==> src/rtl/adc_chan_deser_mc.sv <==
// rtl/adc_chan_deser_mc.sv - multi-channel DDR serial ADC deserializer with chop demod and frame check
module adc_chan_deser_mc #(
  parameter int N_CHAN     = 8,
  parameter int DATA_WIDTH = 18,
  parameter int DDR        = 1,
  parameter int CHOP_EN    = 1,
  parameter int FRAME_LEN  = 100
) (
  input  logic                         ADC_clock,
  input  logic                         ADC_reset,
  input  logic                         enable,
  input  logic                         ADC_word_sync_n,
  input  logic [N_CHAN-1:0]            ADC_serial_data,
  input  logic                         chop_phase,
  input  logic                         err_clear,
  output logic [N_CHAN*DATA_WIDTH-1:0] channel_data,
  output logic                         data_valid,
  output logic                         frame_err,
  output logic [15:0]                  frame_count
);

  // Bits captured per edge type in one word
  localparam int E  = (DDR != 0) ? DATA_WIDTH / 2 : DATA_WIDTH;
  localparam int WW = $clog2(E + 1);
  localparam logic [DATA_WIDTH-1:0] SMIN = {1'b1, {(DATA_WIDTH-1){1'b0}}};
  localparam logic [DATA_WIDTH-1:0] SMAX = ~SMIN;

  logic          r_sync_d;
  logic          r_chop;
  logic          r_cap;
  logic          r_armed;
  logic [WW-1:0] r_warm;
  logic [15:0]   r_period;
  logic          w_strobe;
  logic          w_warm_ok;
  logic          w_accept;
  logic          w_mismatch;

  // Sync falling edge seen while enabled; discarded until the shift registers have filled
  assign w_strobe   = r_sync_d & ~ADC_word_sync_n & enable;
  assign w_warm_ok  = (r_warm == WW'(E));
  assign w_accept   = w_strobe & w_warm_ok;
  assign w_mismatch = w_accept & r_armed & (r_period != 16'(FRAME_LEN));

  for (genvar c = 0; c < N_CHAN; c++) begin : g_ch
    logic [E-1:0]          r_pos_sr;
    logic [DATA_WIDTH-1:0] w_raw;
    logic [DATA_WIDTH-1:0] r_raw;
    logic [DATA_WIDTH-1:0] r_data;
    logic [DATA_WIDTH-1:0] w_neg;

    // Posedge sample shift, newest bit in LSB
    always_ff @(posedge ADC_clock or posedge ADC_reset) begin
      if (ADC_reset) r_pos_sr <= '0;
      else           r_pos_sr <= {r_pos_sr[E-2:0], ADC_serial_data[c]};
    end

    if (DDR != 0) begin : g_ddr
      logic [E-1:0] r_neg_sr;

      // Negedge sample shift; the only logic clocked on the falling edge
      always_ff @(negedge ADC_clock or posedge ADC_reset) begin
        if (ADC_reset) r_neg_sr <= '0;
        else           r_neg_sr <= {r_neg_sr[E-2:0], ADC_serial_data[c]};
      end

      // Interleave so each posedge bit precedes the negedge bit that followed it
      always_comb begin
        w_raw = '0;
        for (int b = 0; b < E; b++) begin
          w_raw[2*b+1] = r_pos_sr[b];
          w_raw[2*b]   = r_neg_sr[b];
        end
      end
    end else begin : g_sdr
      assign w_raw = r_pos_sr;
    end

    // Negation saturates the single value that has no positive counterpart
    assign w_neg = (r_raw == SMIN) ? SMAX : (~r_raw + 1'b1);

    // Capture raw word at the strobe, demodulate into the output one edge later
    always_ff @(posedge ADC_clock or posedge ADC_reset) begin
      if (ADC_reset) begin
        r_raw  <= '0;
        r_data <= '0;
      end else begin
        if (w_accept) r_raw <= w_raw;
        if (r_cap)    r_data <= ((CHOP_EN != 0) && !r_chop) ? w_neg : r_raw;
      end
    end

    assign channel_data[c*DATA_WIDTH +: DATA_WIDTH] = r_data;
  end

  // Sync edge detect, warm-up, valid pulse, frame counting and period check
  always_ff @(posedge ADC_clock or posedge ADC_reset) begin
    if (ADC_reset) begin
      r_sync_d    <= 1'b0;
      r_warm      <= '0;
      r_cap       <= 1'b0;
      r_chop      <= 1'b0;
      r_armed     <= 1'b0;
      r_period    <= '0;
      data_valid  <= 1'b0;
      frame_err   <= 1'b0;
      frame_count <= '0;
    end else begin
      r_sync_d   <= ADC_word_sync_n;
      r_cap      <= w_accept;
      data_valid <= r_cap;
      if (!w_warm_ok) r_warm <= r_warm + 1'b1;
      if (w_accept)   r_chop <= chop_phase;
      if (r_cap)      frame_count <= frame_count + 16'd1;
      if (!enable) begin
        r_period <= '0;
        r_armed  <= 1'b0;
      end else if (w_accept) begin
        r_period <= 16'd1;
        r_armed  <= 1'b1;
      end else if (r_period != 16'hFFFF) begin
        r_period <= r_period + 16'd1;
      end
      if (w_mismatch)     frame_err <= 1'b1;
      else if (err_clear) frame_err <= 1'b0;
    end
  end

endmodule

==> config.mk <==
export PLATFORM = asap7
export DESIGN_NAME = adc_chan_deser_mc
export DESIGN_NICKNAME = d
export VERILOG_FILES = /design/src/rtl/adc_chan_deser_mc.sv
export SDC_FILE = /design/constraint.sdc
export NUM_CORES = 1
export LEC_CHECK = 0
export ABC_AREA = 1
export BUFFER_PORTS_ARGS = -buffer_cell BUFx4_ASAP7_75t_R
export CAP_MARGIN = 20
export CELL_PAD_IN_SITES_DETAIL_PLACEMENT = 2
export CELL_PAD_IN_SITES_GLOBAL_PLACEMENT = 2
export CORE_ASPECT_RATIO = 0.8
export CORE_MARGIN = 1.5
export CORE_UTILIZATION = 46
export CORNER = TC
export CTS_CLUSTER_DIAMETER = 50
export DETAILED_ROUTE_END_ITERATION = 8
export HOLD_SLACK_MARGIN = 2.0
export PLACE_DENSITY = 0.86
export SLEW_MARGIN = 0
export SYNTH_ARGS = -nofsm -noshare
export SYNTH_HDL_FRONTEND = slang
export SYNTH_SLANG_ARGS = --single-unit
==> constraint.sdc <==
# times in ps, capacitances in fF
create_clock -name ADC_clock -period 3320 [get_ports ADC_clock]
set_input_delay 498 -clock ADC_clock [delete_from_list [all_inputs] [get_ports ADC_clock]]
set_output_delay 498 -clock ADC_clock [all_outputs]
set_load 5 [all_outputs]
; ---- After elaboration in Yosys (flattened, before gate mapping)
; Index checks and enable logic that the tools add are counted.
[op_classes]
n_addsub = 11
n_eq_ne = 13
mux = 23
n_bitwise = 14
reduce_logical = 1
[op_table]
columns = cell, count
row1 = 18-bit two-way mux, 16
row2 = "18-bit by 1-bit adder with 18-bit output, second input constant", 8
row3 = "18-bit == test, second input constant", 8
row4 = 18-bit NOT, 8
row5 = 16-bit two-way mux, 3
row6 = "16-bit by 1-bit adder with 16-bit output, second input constant", 2
row7 = "16-bit != test, second input constant", 1
row8 = "16-bit by 7-bit != test with 1-bit output, second input constant", 1
row9 = 1-bit AND, 5
row10 = "4-bit by 1-bit adder with 4-bit output, second input constant", 1
row11 = "4-bit == test, second input constant", 1
row12 = 1-bit two-way mux, 4
row13 = "3-bit by 1-bit != test with 1-bit output, second input constant", 1
row14 = "2-bit by 1-bit != test with 1-bit output, second input constant", 1
row15 = 2-bit nonzero test, 1
row16 = 1-bit NOT, 1
[word_totals]
ff_bits = 474
in_bits = 14
out_inout_bits = 162
wordCells = 103

; ---- Longest topological paths before layout
; Gate-level depths: netlist of the first run.
[depth]
word_depth = 7
depth_mapped = 9

==> impl_metrics.json, run 1 <==
{
  "cts_max_path_buffers": 3,
  "ioPinCount": 176,
  "place_ws_ps": 913,
  "worstSetupPathType": "in -> async",
  "drive_gt1_frac": 0.169,
  "ys_ff_latch": 474,
  "grt_pass1_vias": 21919,
  "p_comb_frac": 0.361,
  "synthArstFlopShare": 1.00,
  "seqPwrFrac": 0.382,
  "num_rows": 90,
  "cts-root-buf": "BUFx8",
  "grt_max_degree": 141,
  "crit_path_cell_trace": "BUFx4 > INVx8 > BUFx24 > BUFx3 > BUFx24",
  "dieArea_sq_um": 937,
  "multi_input_area_sq_um": 142,
  "busiest_layer": "M2",
  "drtIter0Drc": 430,
  "r2r_end": "g_ch[5].r_raw[10]",
  "switchingPower_w": 0.000210,
  "hold_end": "g_ch[0].g_ddr.r_neg_sr[5]",
  "hold_start": "g_ch[0].g_ddr.r_neg_sr[4]",
  "reg2reg_setup_slack_ps": 1525,
  "insertion_delay_ps": 117,
  "diodes": 0,
  "hold_violations": 0,
  "yosysSeqAreaShare": 0.513,
  "timing.slew.headroom": 0.188,
  "r2r_start": "g_ch[5].g_ddr.r_neg_sr[5]",
  "cts_setup_buffers": 0,
  "core_area_sq_um": 748,
  "maxSlewViolCount": 0,
  "rsz0062_at_grt": "false",
  "drtAntennaViolNets": 0,
  "finalSetupViolCount": 0,
  "fin_nets": 3073,
  "required_ps": 1785,
  "synth_ff_type": "DFFASRHQNx1",
  "hp-class": "reg -> reg",
  "clk_pin_slew_ps": 11,
  "drc": 0,
  "synth_area_sq_um": 350,
  "skew_ps": 21.4,
  "maxCapViolations": 0,
  "h-tree-depth": 1,
  "end_kind": "asynchronous set/reset pin",
  "layout.cells.non_filler": 3306,
  "cts_buffers": 27,
  "area_delta_synth_final_pct": 15.6,
  "crit_slowest_cell": "BUFx3",
  "cts_tree": "done",
  "clkPwrFrac": 0.257,
  "crit_family": "buffers and inverters",
  "p_leak_nw": 252,
  "gr-usage-m2": 0.225,
  "use_m4": 0.0169,
  "status": "complete, no violations",
  "dp_cells": 3182,
  "m3_usage": 0.207,
  "drt-total-wl_um": 7470,
  "r2r_cells": 2,
  "io_buffers": 175,
  "cts_resized": 0,
  "clock_sinks": 474,
  "cp_slowest_stage_delay_ps": 68,
  "grt_util_all_layers": 0.0946,
  "vias_per_cell": 6.61,
  "p_int_w": 0.000327,
  "crit_path_start_kind": "primary input",
  "power.density_mw_per_mm2": 1330,
  "n_fill_cell": 4976,
  "ys.warnings.count": 1,
  "cp_max_fo": 72,
  "firstDrtPassIters": 4,
  "crit_top_cell": "BUFx24",
  "swShare": 0.391,
  "fin_tns_setup_ps": 0,
  "hpwl_um": 5390,
  "yosysUniqueCellTypes": 34,
  "hold_buffers": 0,
  "syn_avg_cell_area_sq_um": 0.147,
  "die_w_um": 33.8,
  "tightest_slew_ps": 260,
  "synth_cells": 2385,
  "initial_utilization": 0.468,
  "grt-ovfl-total": 0,
  "gp_congestion": 0.555,
  "wl_per_cell_um": 2.26,
  "holdPathStages": 1,
  "grt_pass1_wl_um": 11800,
  "cp_num_buf_inv": 5,
  "critPathArrivalTime_ps": 823,
  "irDropWorstVdd_mv": 0.473,
  "seq_area_sq_um": 180,
  "vias": 21865,
  "die_h_um": 27.7,
  "setup_slack_ps": 962
}
## power by group through the flow
stage               Sequential [W]    Clock, W  Combinational [W]
floorplan                 0.000203  0.00000499           0.000152
global placement          0.000207  0.00000499           0.000192
finish                    0.000205    0.000138           0.000194
global route              0.000207    0.000146           0.000203
detailed placement        0.000208  0.00000499           0.000194
CTS                       0.000205    0.000140           0.000195
## placed cells by master (no fill, tap or decap), types with 85 or more instances in the layout
cell type	count
AND2x2	113
AO21x1	182
AOI21x1	211
BUFx4	175
DFFASRHQNx1	474
INVx1	526
NAND2x1	216
NOR2x1	304
TIEHIx1	474
XOR2x2	85
## cell usage after synthesis (21+ instances only)
master | n | area share
AO21x1 | 182 | 0.045
AOI22x1 | 47 | 0.020
AOI21x1 | 211 | 0.070
BUFx2 | 51 | 0.011
OAI21x1 | 47 | 0.016
NAND2x1 | 216 | 0.054
XOR2x2 | 85 | 0.039
AND2x2 | 113 | 0.028
OA21x2 | 23 | 0.0067
NOR2x1 | 304 | 0.076
INVx1 | 456 | 0.057
DFFASRHQNx1 | 474 | 0.51
AND3x1 | 21 | 0.0052
## stage by stage
step / power, W / hold WS, ps / utilization / instance area (sq um)
after global routing: 0.000556 / 44.4 / 0.541 / 405
after CTS: 0.000540 / 39.9 / 0.539 / 403
after global placement: 0.000404 / 49.0 / 0.520 / 389
after detailed placement: 0.000407 / 49.6 / 0.520 / 389
final: 0.000537 / 41.2 / 0.541 / 405
after floorplan: 0.000360 / 48.7 / - / 371
## flip-flops by register name, indices dropped and copies added, names as in the netlist
signal / flops
r_sync_d: 1
g_ch.r_data: 144
g_ch.r_raw: 144
r_armed: 1
r_chop: 1
frame_err: 1
frame_count: 16
data_valid: 1
r_warm: 4
g_ch.r_pos_sr: 72
r_period: 16
g_ch.g_ddr.r_neg_sr: 72
r_cap: 1
## routing by layer
layer | vias up | routed length [um]
M1 | 8151 | -
M2 | 12760 | 2990
M3 | 807 | 3890
M4 | 145 | 452
M5 | 2 | 130
M6 | 0 | 2
M7 | - | 0
## cells by family (layout without fill, tap and decap cells)
| family | after synthesis | count (layout) | synth area share |
|---|---|---|---|
| buffers and inverters | 548 | 770 | 0.0798 |
| and+or+nand+nor | 743 | 743 | 0.199 |
| DFF | 474 | 474 | 0.513 |
| AOI/OAI and AO/OA | 514 | 514 | 0.160 |
| xor gates and xnor gates | 105 | 105 | 0.0481 |
| other | 1 | 474 | 0.000125 |
## area by class of cell
cell class              instances  share of cell area
tie cells                     474              0.0512
repair buffers                190              0.0507
flip-flops and latches        474               0.444
clock inverters                85              0.0115
inverters                     458              0.0500
multi-input cells            1362               0.352
clock buffers                  37              0.0245
well taps                     226              0.0163
## worst max path at each step
stage	slack [ps]	startpoint	endpoint	depth (start not counted)
3_3_place_gp	922	ADC_reset	g_ch[1].g_ddr.r_neg_sr[0]	3
3_5_place_dp	913	ADC_reset	g_ch[1].g_ddr.r_neg_sr[0]	3
5_1_grt	958	ADC_reset	g_ch[1].g_ddr.r_neg_sr[0]	5
6_report	962	ADC_reset	g_ch[1].g_ddr.r_neg_sr[0]	5
4_1_cts	1027	ADC_reset	g_ch[1].g_ddr.r_neg_sr[0]	3
2_1_floorplan	508	ADC_reset	g_ch[0].g_ddr.r_neg_sr[0]	1
Power figures use the tool's default switching activity.
==> run 2, diff against run 1 <==
CORE_UTILIZATION = 38   (was 46)
PLACE_DENSITY = 0.76   (was 0.86)
clock period = 1925 ps   (was 3320 ps; I/O delays follow)
==> run 2 against run 1 <==
  * Non-clock buffer count unchanged
  * Via count shrank 0.28%
  * Largest power group unchanged
  * Cell count is 0.82% higher
  * Cell area grew 0.43%
  * Sequential cell count stayed put
  * Setup slack lost 380 ps
  * Largest cell class unchanged
  * Combinational power increased by 72%
  * Global-route usage fell by 1.4 points
==> impl_metrics.json, run 2 (synthesis gave the netlist of run 1 again) <==
{
  "status": "complete, no violations",
  "final_common_cell": "INVx1",
  "ioPinCount": 176,
  "drc": 0,
  "hp-class": "reg -> reg",
  "clk_pin_slew_ps": 10,
  "fin_nets": 3074,
  "finalPower_w": 0.000944,
  "power.density_mw_per_mm2": 2320,
  "drt-total-wl_um": 7430,
  "skew_ps": 23.5,
  "gp_congestion": 0.543,
  "rsz0062_at_grt": "false",
  "cp_slowest_stage_delay_ps": 53,
  "fin_tns_setup_ps": 0,
  "cp_max_fo": 71,
  "cts_tree": "done",
  "cts_buffers": 28,
  "timing.slew.headroom": 0.0962,
  "area_delta_synth_final_pct": 16.1,
  "n_fill_cell": 5641,
  "insertion_delay_ps": 115,
  "core_area_sq_um": 916,
  "maxCapViolations": 0,
  "hold_start": "g_ch[5].g_ddr.r_neg_sr[2]",
  "firstDrtPassIters": 4,
  "finalSetupViolCount": 0,
  "cp-startpoint": "ADC_reset",
  "seqPwrFrac": 0.373,
  "worstSetupPathType": "in -> async",
  "crit_path_cell_trace": "BUFx4 > INVx8 > BUFx6f > BUFx24",
  "hpwl_um": 5400,
  "grt_util_all_layers": 0.0805,
  "drt-m2-wl_um": 3170,
  "p_leak_nw": 254,
  "p_comb_frac": 0.354,
  "grt-ovfl-total": 0,
  "wl_m3_um": 3720,
  "cts_max_path_buffers": 3,
  "num_rows": 100,
  "tightest_slew_ps": 289,
  "drive_gt1_frac": 0.170,
  "p_int_w": 0.000580,
  "grt_pass1_vias": 21810,
  "vias_per_cell": 6.54,
  "h-tree-depth": 1,
  "swShare": 0.385,
  "grt_max_degree": 109,
  "largestRegisters": "g_ch.r_data (144), g_ch.r_raw (144)",
  "initial_utilization": 0.382,
  "reg2reg_setup_slack_ps": 825,
  "r2r_start": "g_ch[5].g_ddr.r_neg_sr[5]",
  "required_ps": 1089,
  "wl_per_cell_um": 2.23,
  "die_h_um": 30.1,
  "crit_path_start_kind": "primary input",
  "irDropWorstVdd_mv": 0.852,
  "maxSlewViolCount": 0,
  "hold_violations": 0,
  "clock_sinks": 474,
  "critPathArrivalTime_ps": 507,
  "end_kind": "asynchronous set/reset pin",
  "final_cell_mix": "INVx1, DFFASRHQNx1, TIEHIx1",
  "cts_resized": 0,
  "hold_buffers": 0,
  "grt_pass1_wl_um": 11800,
  "drtAntennaViolNets": 0,
  "die_w_um": 36.9,
  "vias": 21804,
  "io_buffers": 175,
  "dieArea_sq_mm": 0.00111,
  "cts_setup_buffers": 0,
  "switchingPower_w": 0.000363,
  "clkPwrFrac": 0.273,
  "crit_slowest_cell": "BUFx24",
  "diodes": 0,
  "drtIter0Drc": 482,
  "m4_wirelength_um": 394,
  "cts-root-buf": "BUFx8"
}
-- run 2: cell count changes in the layout (fill, tap and decap cells not counted), sizes merged --
cell and delta:
BUF +2
-- run 2: per-layer routing --
metal  part of all wire  vias up  global-route usage
M1                    -     8153                   -
M2                 0.43    12808               0.197
M3                 0.50      693               0.171
M4                0.053      150              0.0150
M5                0.019        0             0.00934
M6                    0        0                   0
M7                    0        -                   0
-- run 2: power groups by stage --
stage,sequential [W],combinational [W],clock (W)
finish,0.000352,0.000334,0.000258
global route,0.000356,0.000352,0.000273
CTS,0.000353,0.000338,0.000262
detailed placement,0.000358,0.000336,0.00000861
global placement,0.000357,0.000333,0.00000861
floorplan,0.000350,0.000262,0.00000861
-- run 2: through the flow --
step,utilization,cell area (sq um),hold slack (ps),std cells,setup slack (ps)
after global routing,0.444,406,43.3,3333,589
after CTS,0.443,406,43.0,3332,625
after floorplan,-,371,48.7,2858,19.7
after global placement,0.426,390,49.1,3209,514
after detailed placement,0.426,390,49.6,3209,512
final,0.444,406,39.2,3333,582
-- run 2: critical path: cells and delay by family --
family / cells / cell delay, ps
buf+inv: 4 / 150
-- run 2: path summary, 6_finish.rpt --
| check | to | cells after the start |
|---|---|---|
| setup reg to reg | g_ch[5].r_raw[10] | 2 |
| hold reg to reg | g_ch[5].g_ddr.r_neg_sr[3] | 1 |
| min in group asynchronous | r_period[5] | 2 |
| hold / removal | g_ch[5].g_ddr.r_neg_sr[3] | 1 |
| setup / recovery | g_ch[3].g_ddr.r_neg_sr[4] | 4 |
| max in group ADC_clock | g_ch[3].g_ddr.r_neg_sr[0] | 1 |
-- run 2: final cells by class --
class / instances / area (sq um) / share of cell area
timing repair buffer: 190 / 20.1 / 0.0495
multi-input combinational: 1362 / 142 / 0.350
tap: 251 / 7.32 / 0.0180
sequential: 474 / 180 / 0.442
inverter: 458 / 20.2 / 0.0498
clock buffer: 39 / 11.3 / 0.0278
tie: 474 / 20.7 / 0.0510
clock inverter: 85 / 4.65 / 0.0114
==> run 3, diff against run 2 <==
ABC_AREA = 0   (was 1)
CORE_UTILIZATION = 39   (was 38)
clock period = 1196 ps   (was 1925 ps; I/O delays follow)
==> run 3 against run 2 <==
  * Register-to-register slack worse by 370 ps
  * The flow now finishes with violations (max-slew violations)
  * Highest routed layer is now M6
  * Via count is 11% lower
  * Largest power group unchanged
  * Global-route usage is 0.13 points lower
  * First-iteration DRC count is 21% lower
  * Critical endpoint is now g_ch[5].g_ddr.r_neg_sr[1]
==> impl_metrics.json, run 3 <==
{
  "synth_common_cells": "DFFASRHQNx1, INVx1, OA21x2",
  "holdPathStages": 1,
  "maxSlewViolCount": 138,
  "vias_per_cell": 6.90,
  "cp_slowest_stage_delay_ps": 57,
  "worstSetupPathType": "in -> async",
  "synth_area_leaders": "DFFASRHQNx1, AOI22x1, OA21x2",
  "maxCapViolations": 0,
  "cts_resized": 0,
  "drt-total-wl_um": 6570,
  "grt_max_degree": 123,
  "n_fill_cell": 4752,
  "wl_per_cell_um": 2.33,
  "r2r_cells": 2,
  "die_w_um": 34.6,
  "synth_ff_type": "DFFASRHQNx1",
  "yosysSeqAreaShare": 0.576,
  "tightest_slew_ps": 554,
  "cts_setup_buffers": 0,
  "fin_tns_setup_ps": 0,
  "crit_path_cell_trace": "BUFx4 > INVx13 > BUFx10",
  "grt-ovfl-total": 0,
  "dieArea_sq_um": 979,
  "core_area_sq_um": 793,
  "drc": 0,
  "synthArstFlopShare": 1.00,
  "largestRegisters": "g_ch.r_data (144), g_ch.r_raw (144)",
  "r2r_end": "g_ch[1].r_raw[8]",
  "ioPinCount": 176,
  "syn_avg_cell_area_sq_um": 0.165,
  "ys_ff_latch": 474,
  "grt_pass1_wl_um": 10200,
  "gp_congestion": 0.532,
  "drive_gt1_frac": 0.241,
  "reg2reg_setup_slack_ps": 453,
  "hold_start": "g_ch[3].g_ddr.r_neg_sr[7]",
  "hold_buffers": 0,
  "drtIter0Drc": 380,
  "initial_utilization": 0.393,
  "synth_top_area_share": 0.576,
  "io_buffers": 175,
  "cts_max_path_buffers": 3,
  "place_ws_ps": 281,
  "grt_util_all_layers": 0.0792,
  "rsz0062_at_grt": "false",
  "final_cell_mix": "DFFASRHQNx1, TIEHIx1, INVx1",
  "cp_max_fo": 122,
  "die_h_um": 28.3,
  "r2r_start": "g_ch[1].g_ddr.r_neg_sr[4]",
  "setup_slack_ps": 353,
  "power.density_mw_per_mm2": 3760,
  "skew_ps": 23.7,
  "hold_end": "g_ch[3].g_ddr.r_neg_sr[8]",
  "timing.slew.headroom": -0.731,
  "synth_area_sq_um": 312,
  "post-synth-top-count-cell": "DFFASRHQNx1",
  "insertion_delay_ps": 113,
  "clk_pin_slew_ps": 11,
  "finalSetupViolCount": 0,
  "status": "complete, but fails checks",
  "fin_nets": 2577,
  "synth_cells": 1887,
  "hpwl_um": 4560,
  "irDropWorstVdd_mv": 1.30,
  "grt_pass1_vias": 18565,
  "end_kind": "asynchronous set/reset pin",
  "synth_area_leader_cell": "DFFASRHQNx1",
  "crit_slowest_cell": "BUFx10",
  "firstDrtPassIters": 4,
  "clock_sinks": 474,
  "yosysUniqueCellTypes": 35,
  "diodes": 0,
  "hp-class": "reg -> reg",
  "area_delta_synth_final_pct": 17.6,
  "p_leak_nw": 234,
  "cts_buffers": 27,
  "vias": 19428,
  "required_ps": 726,
  "cts-root-buf": "BUFx8",
  "hold_violations": 0,
  "violations": "max-slew violations",
  "cts_tree": "done",
  "drtAntennaViolNets": 0,
  "ys.warnings.count": 1,
  "num_rows": 93,
  "critPathArrivalTime_ps": 373,
  "crit_path_start_kind": "primary input",
  "h-tree-depth": 1
}
run 3: through the flow:
| stage | std cells | cell area, sq um | hold WS [ps] | total power [W] | utilization |
|---|---|---|---|---|---|
| final | 2816 | 367 | 39.3 | 0.00138 | 0.462 |
| after global routing | 2816 | 367 | 41.9 | 0.00142 | 0.462 |
| after CTS | 2816 | 367 | 40.2 | 0.00139 | 0.462 |
| after detailed placement | 2696 | 352 | 49.8 | 0.00102 | 0.444 |
| after global placement | 2695 | 352 | 49.1 | 0.00101 | 0.444 |
| after floorplan | 2360 | 332 | 48.8 | 0.000898 | - |
run 3: critical path, delay by kind of cell:
family | cells | cell delay (ps)
buffers and inverters | 3 | 103
run 3: area by class of cell:
class                   instances  area [sq um]  area share
well taps                     233          6.79      0.0185
repair buffers                192          19.9      0.0542
clock inverters                87          4.48      0.0122
clock buffers                  34          10.0      0.0273
multi-input cells             989           110       0.301
tie cells                     474          20.7      0.0565
inverters                     333          14.8      0.0404
flip-flops and latches        474           180       0.490
run 3: per-layer routing:
layer	routed length (um)	global-route usage
M2	2760	0.195
M4	379	0.0142
M6	1	0
M7	0	0
M3	3280	0.167
M5	146	0.0100
run 3: worst max path at each step:
stage	slack, ps	from	depth (start not counted)	to
3_3_place_gp	279	ADC_reset	3	g_ch[6].g_ddr.r_neg_sr[0]
2_1_floorplan	98	ADC_reset	1	g_ch[0].g_ddr.r_neg_sr[0]
5_1_grt	365	ADC_reset	3	g_ch[5].g_ddr.r_neg_sr[0]
4_1_cts	392	ADC_reset	3	g_ch[5].g_ddr.r_neg_sr[4]
6_report	353	ADC_reset	3	g_ch[5].g_ddr.r_neg_sr[1]
3_5_place_dp	281	ADC_reset	3	g_ch[4].g_ddr.r_neg_sr[0]
run 3: cells by family after synthesis:
logic type,count (synthesis),share of synthesized area
AO/OA/AOI/OAI,458,0.167
other,1,0.000140
XOR/XNOR,124,0.0638
flip-flops,474,0.576
buffers and inverters,423,0.0695
AND/OR/NAND/NOR,407,0.123
run 3: power breakdown:
part           total [W]  switching [W]  internal (W)  leakage [nW]
clock network   0.000387       0.000193      0.000194          19.1
registers       0.000575      0.0000758      0.000499          86.7
logic           0.000415       0.000217      0.000198           128
total            0.00138       0.000486      0.000891           234
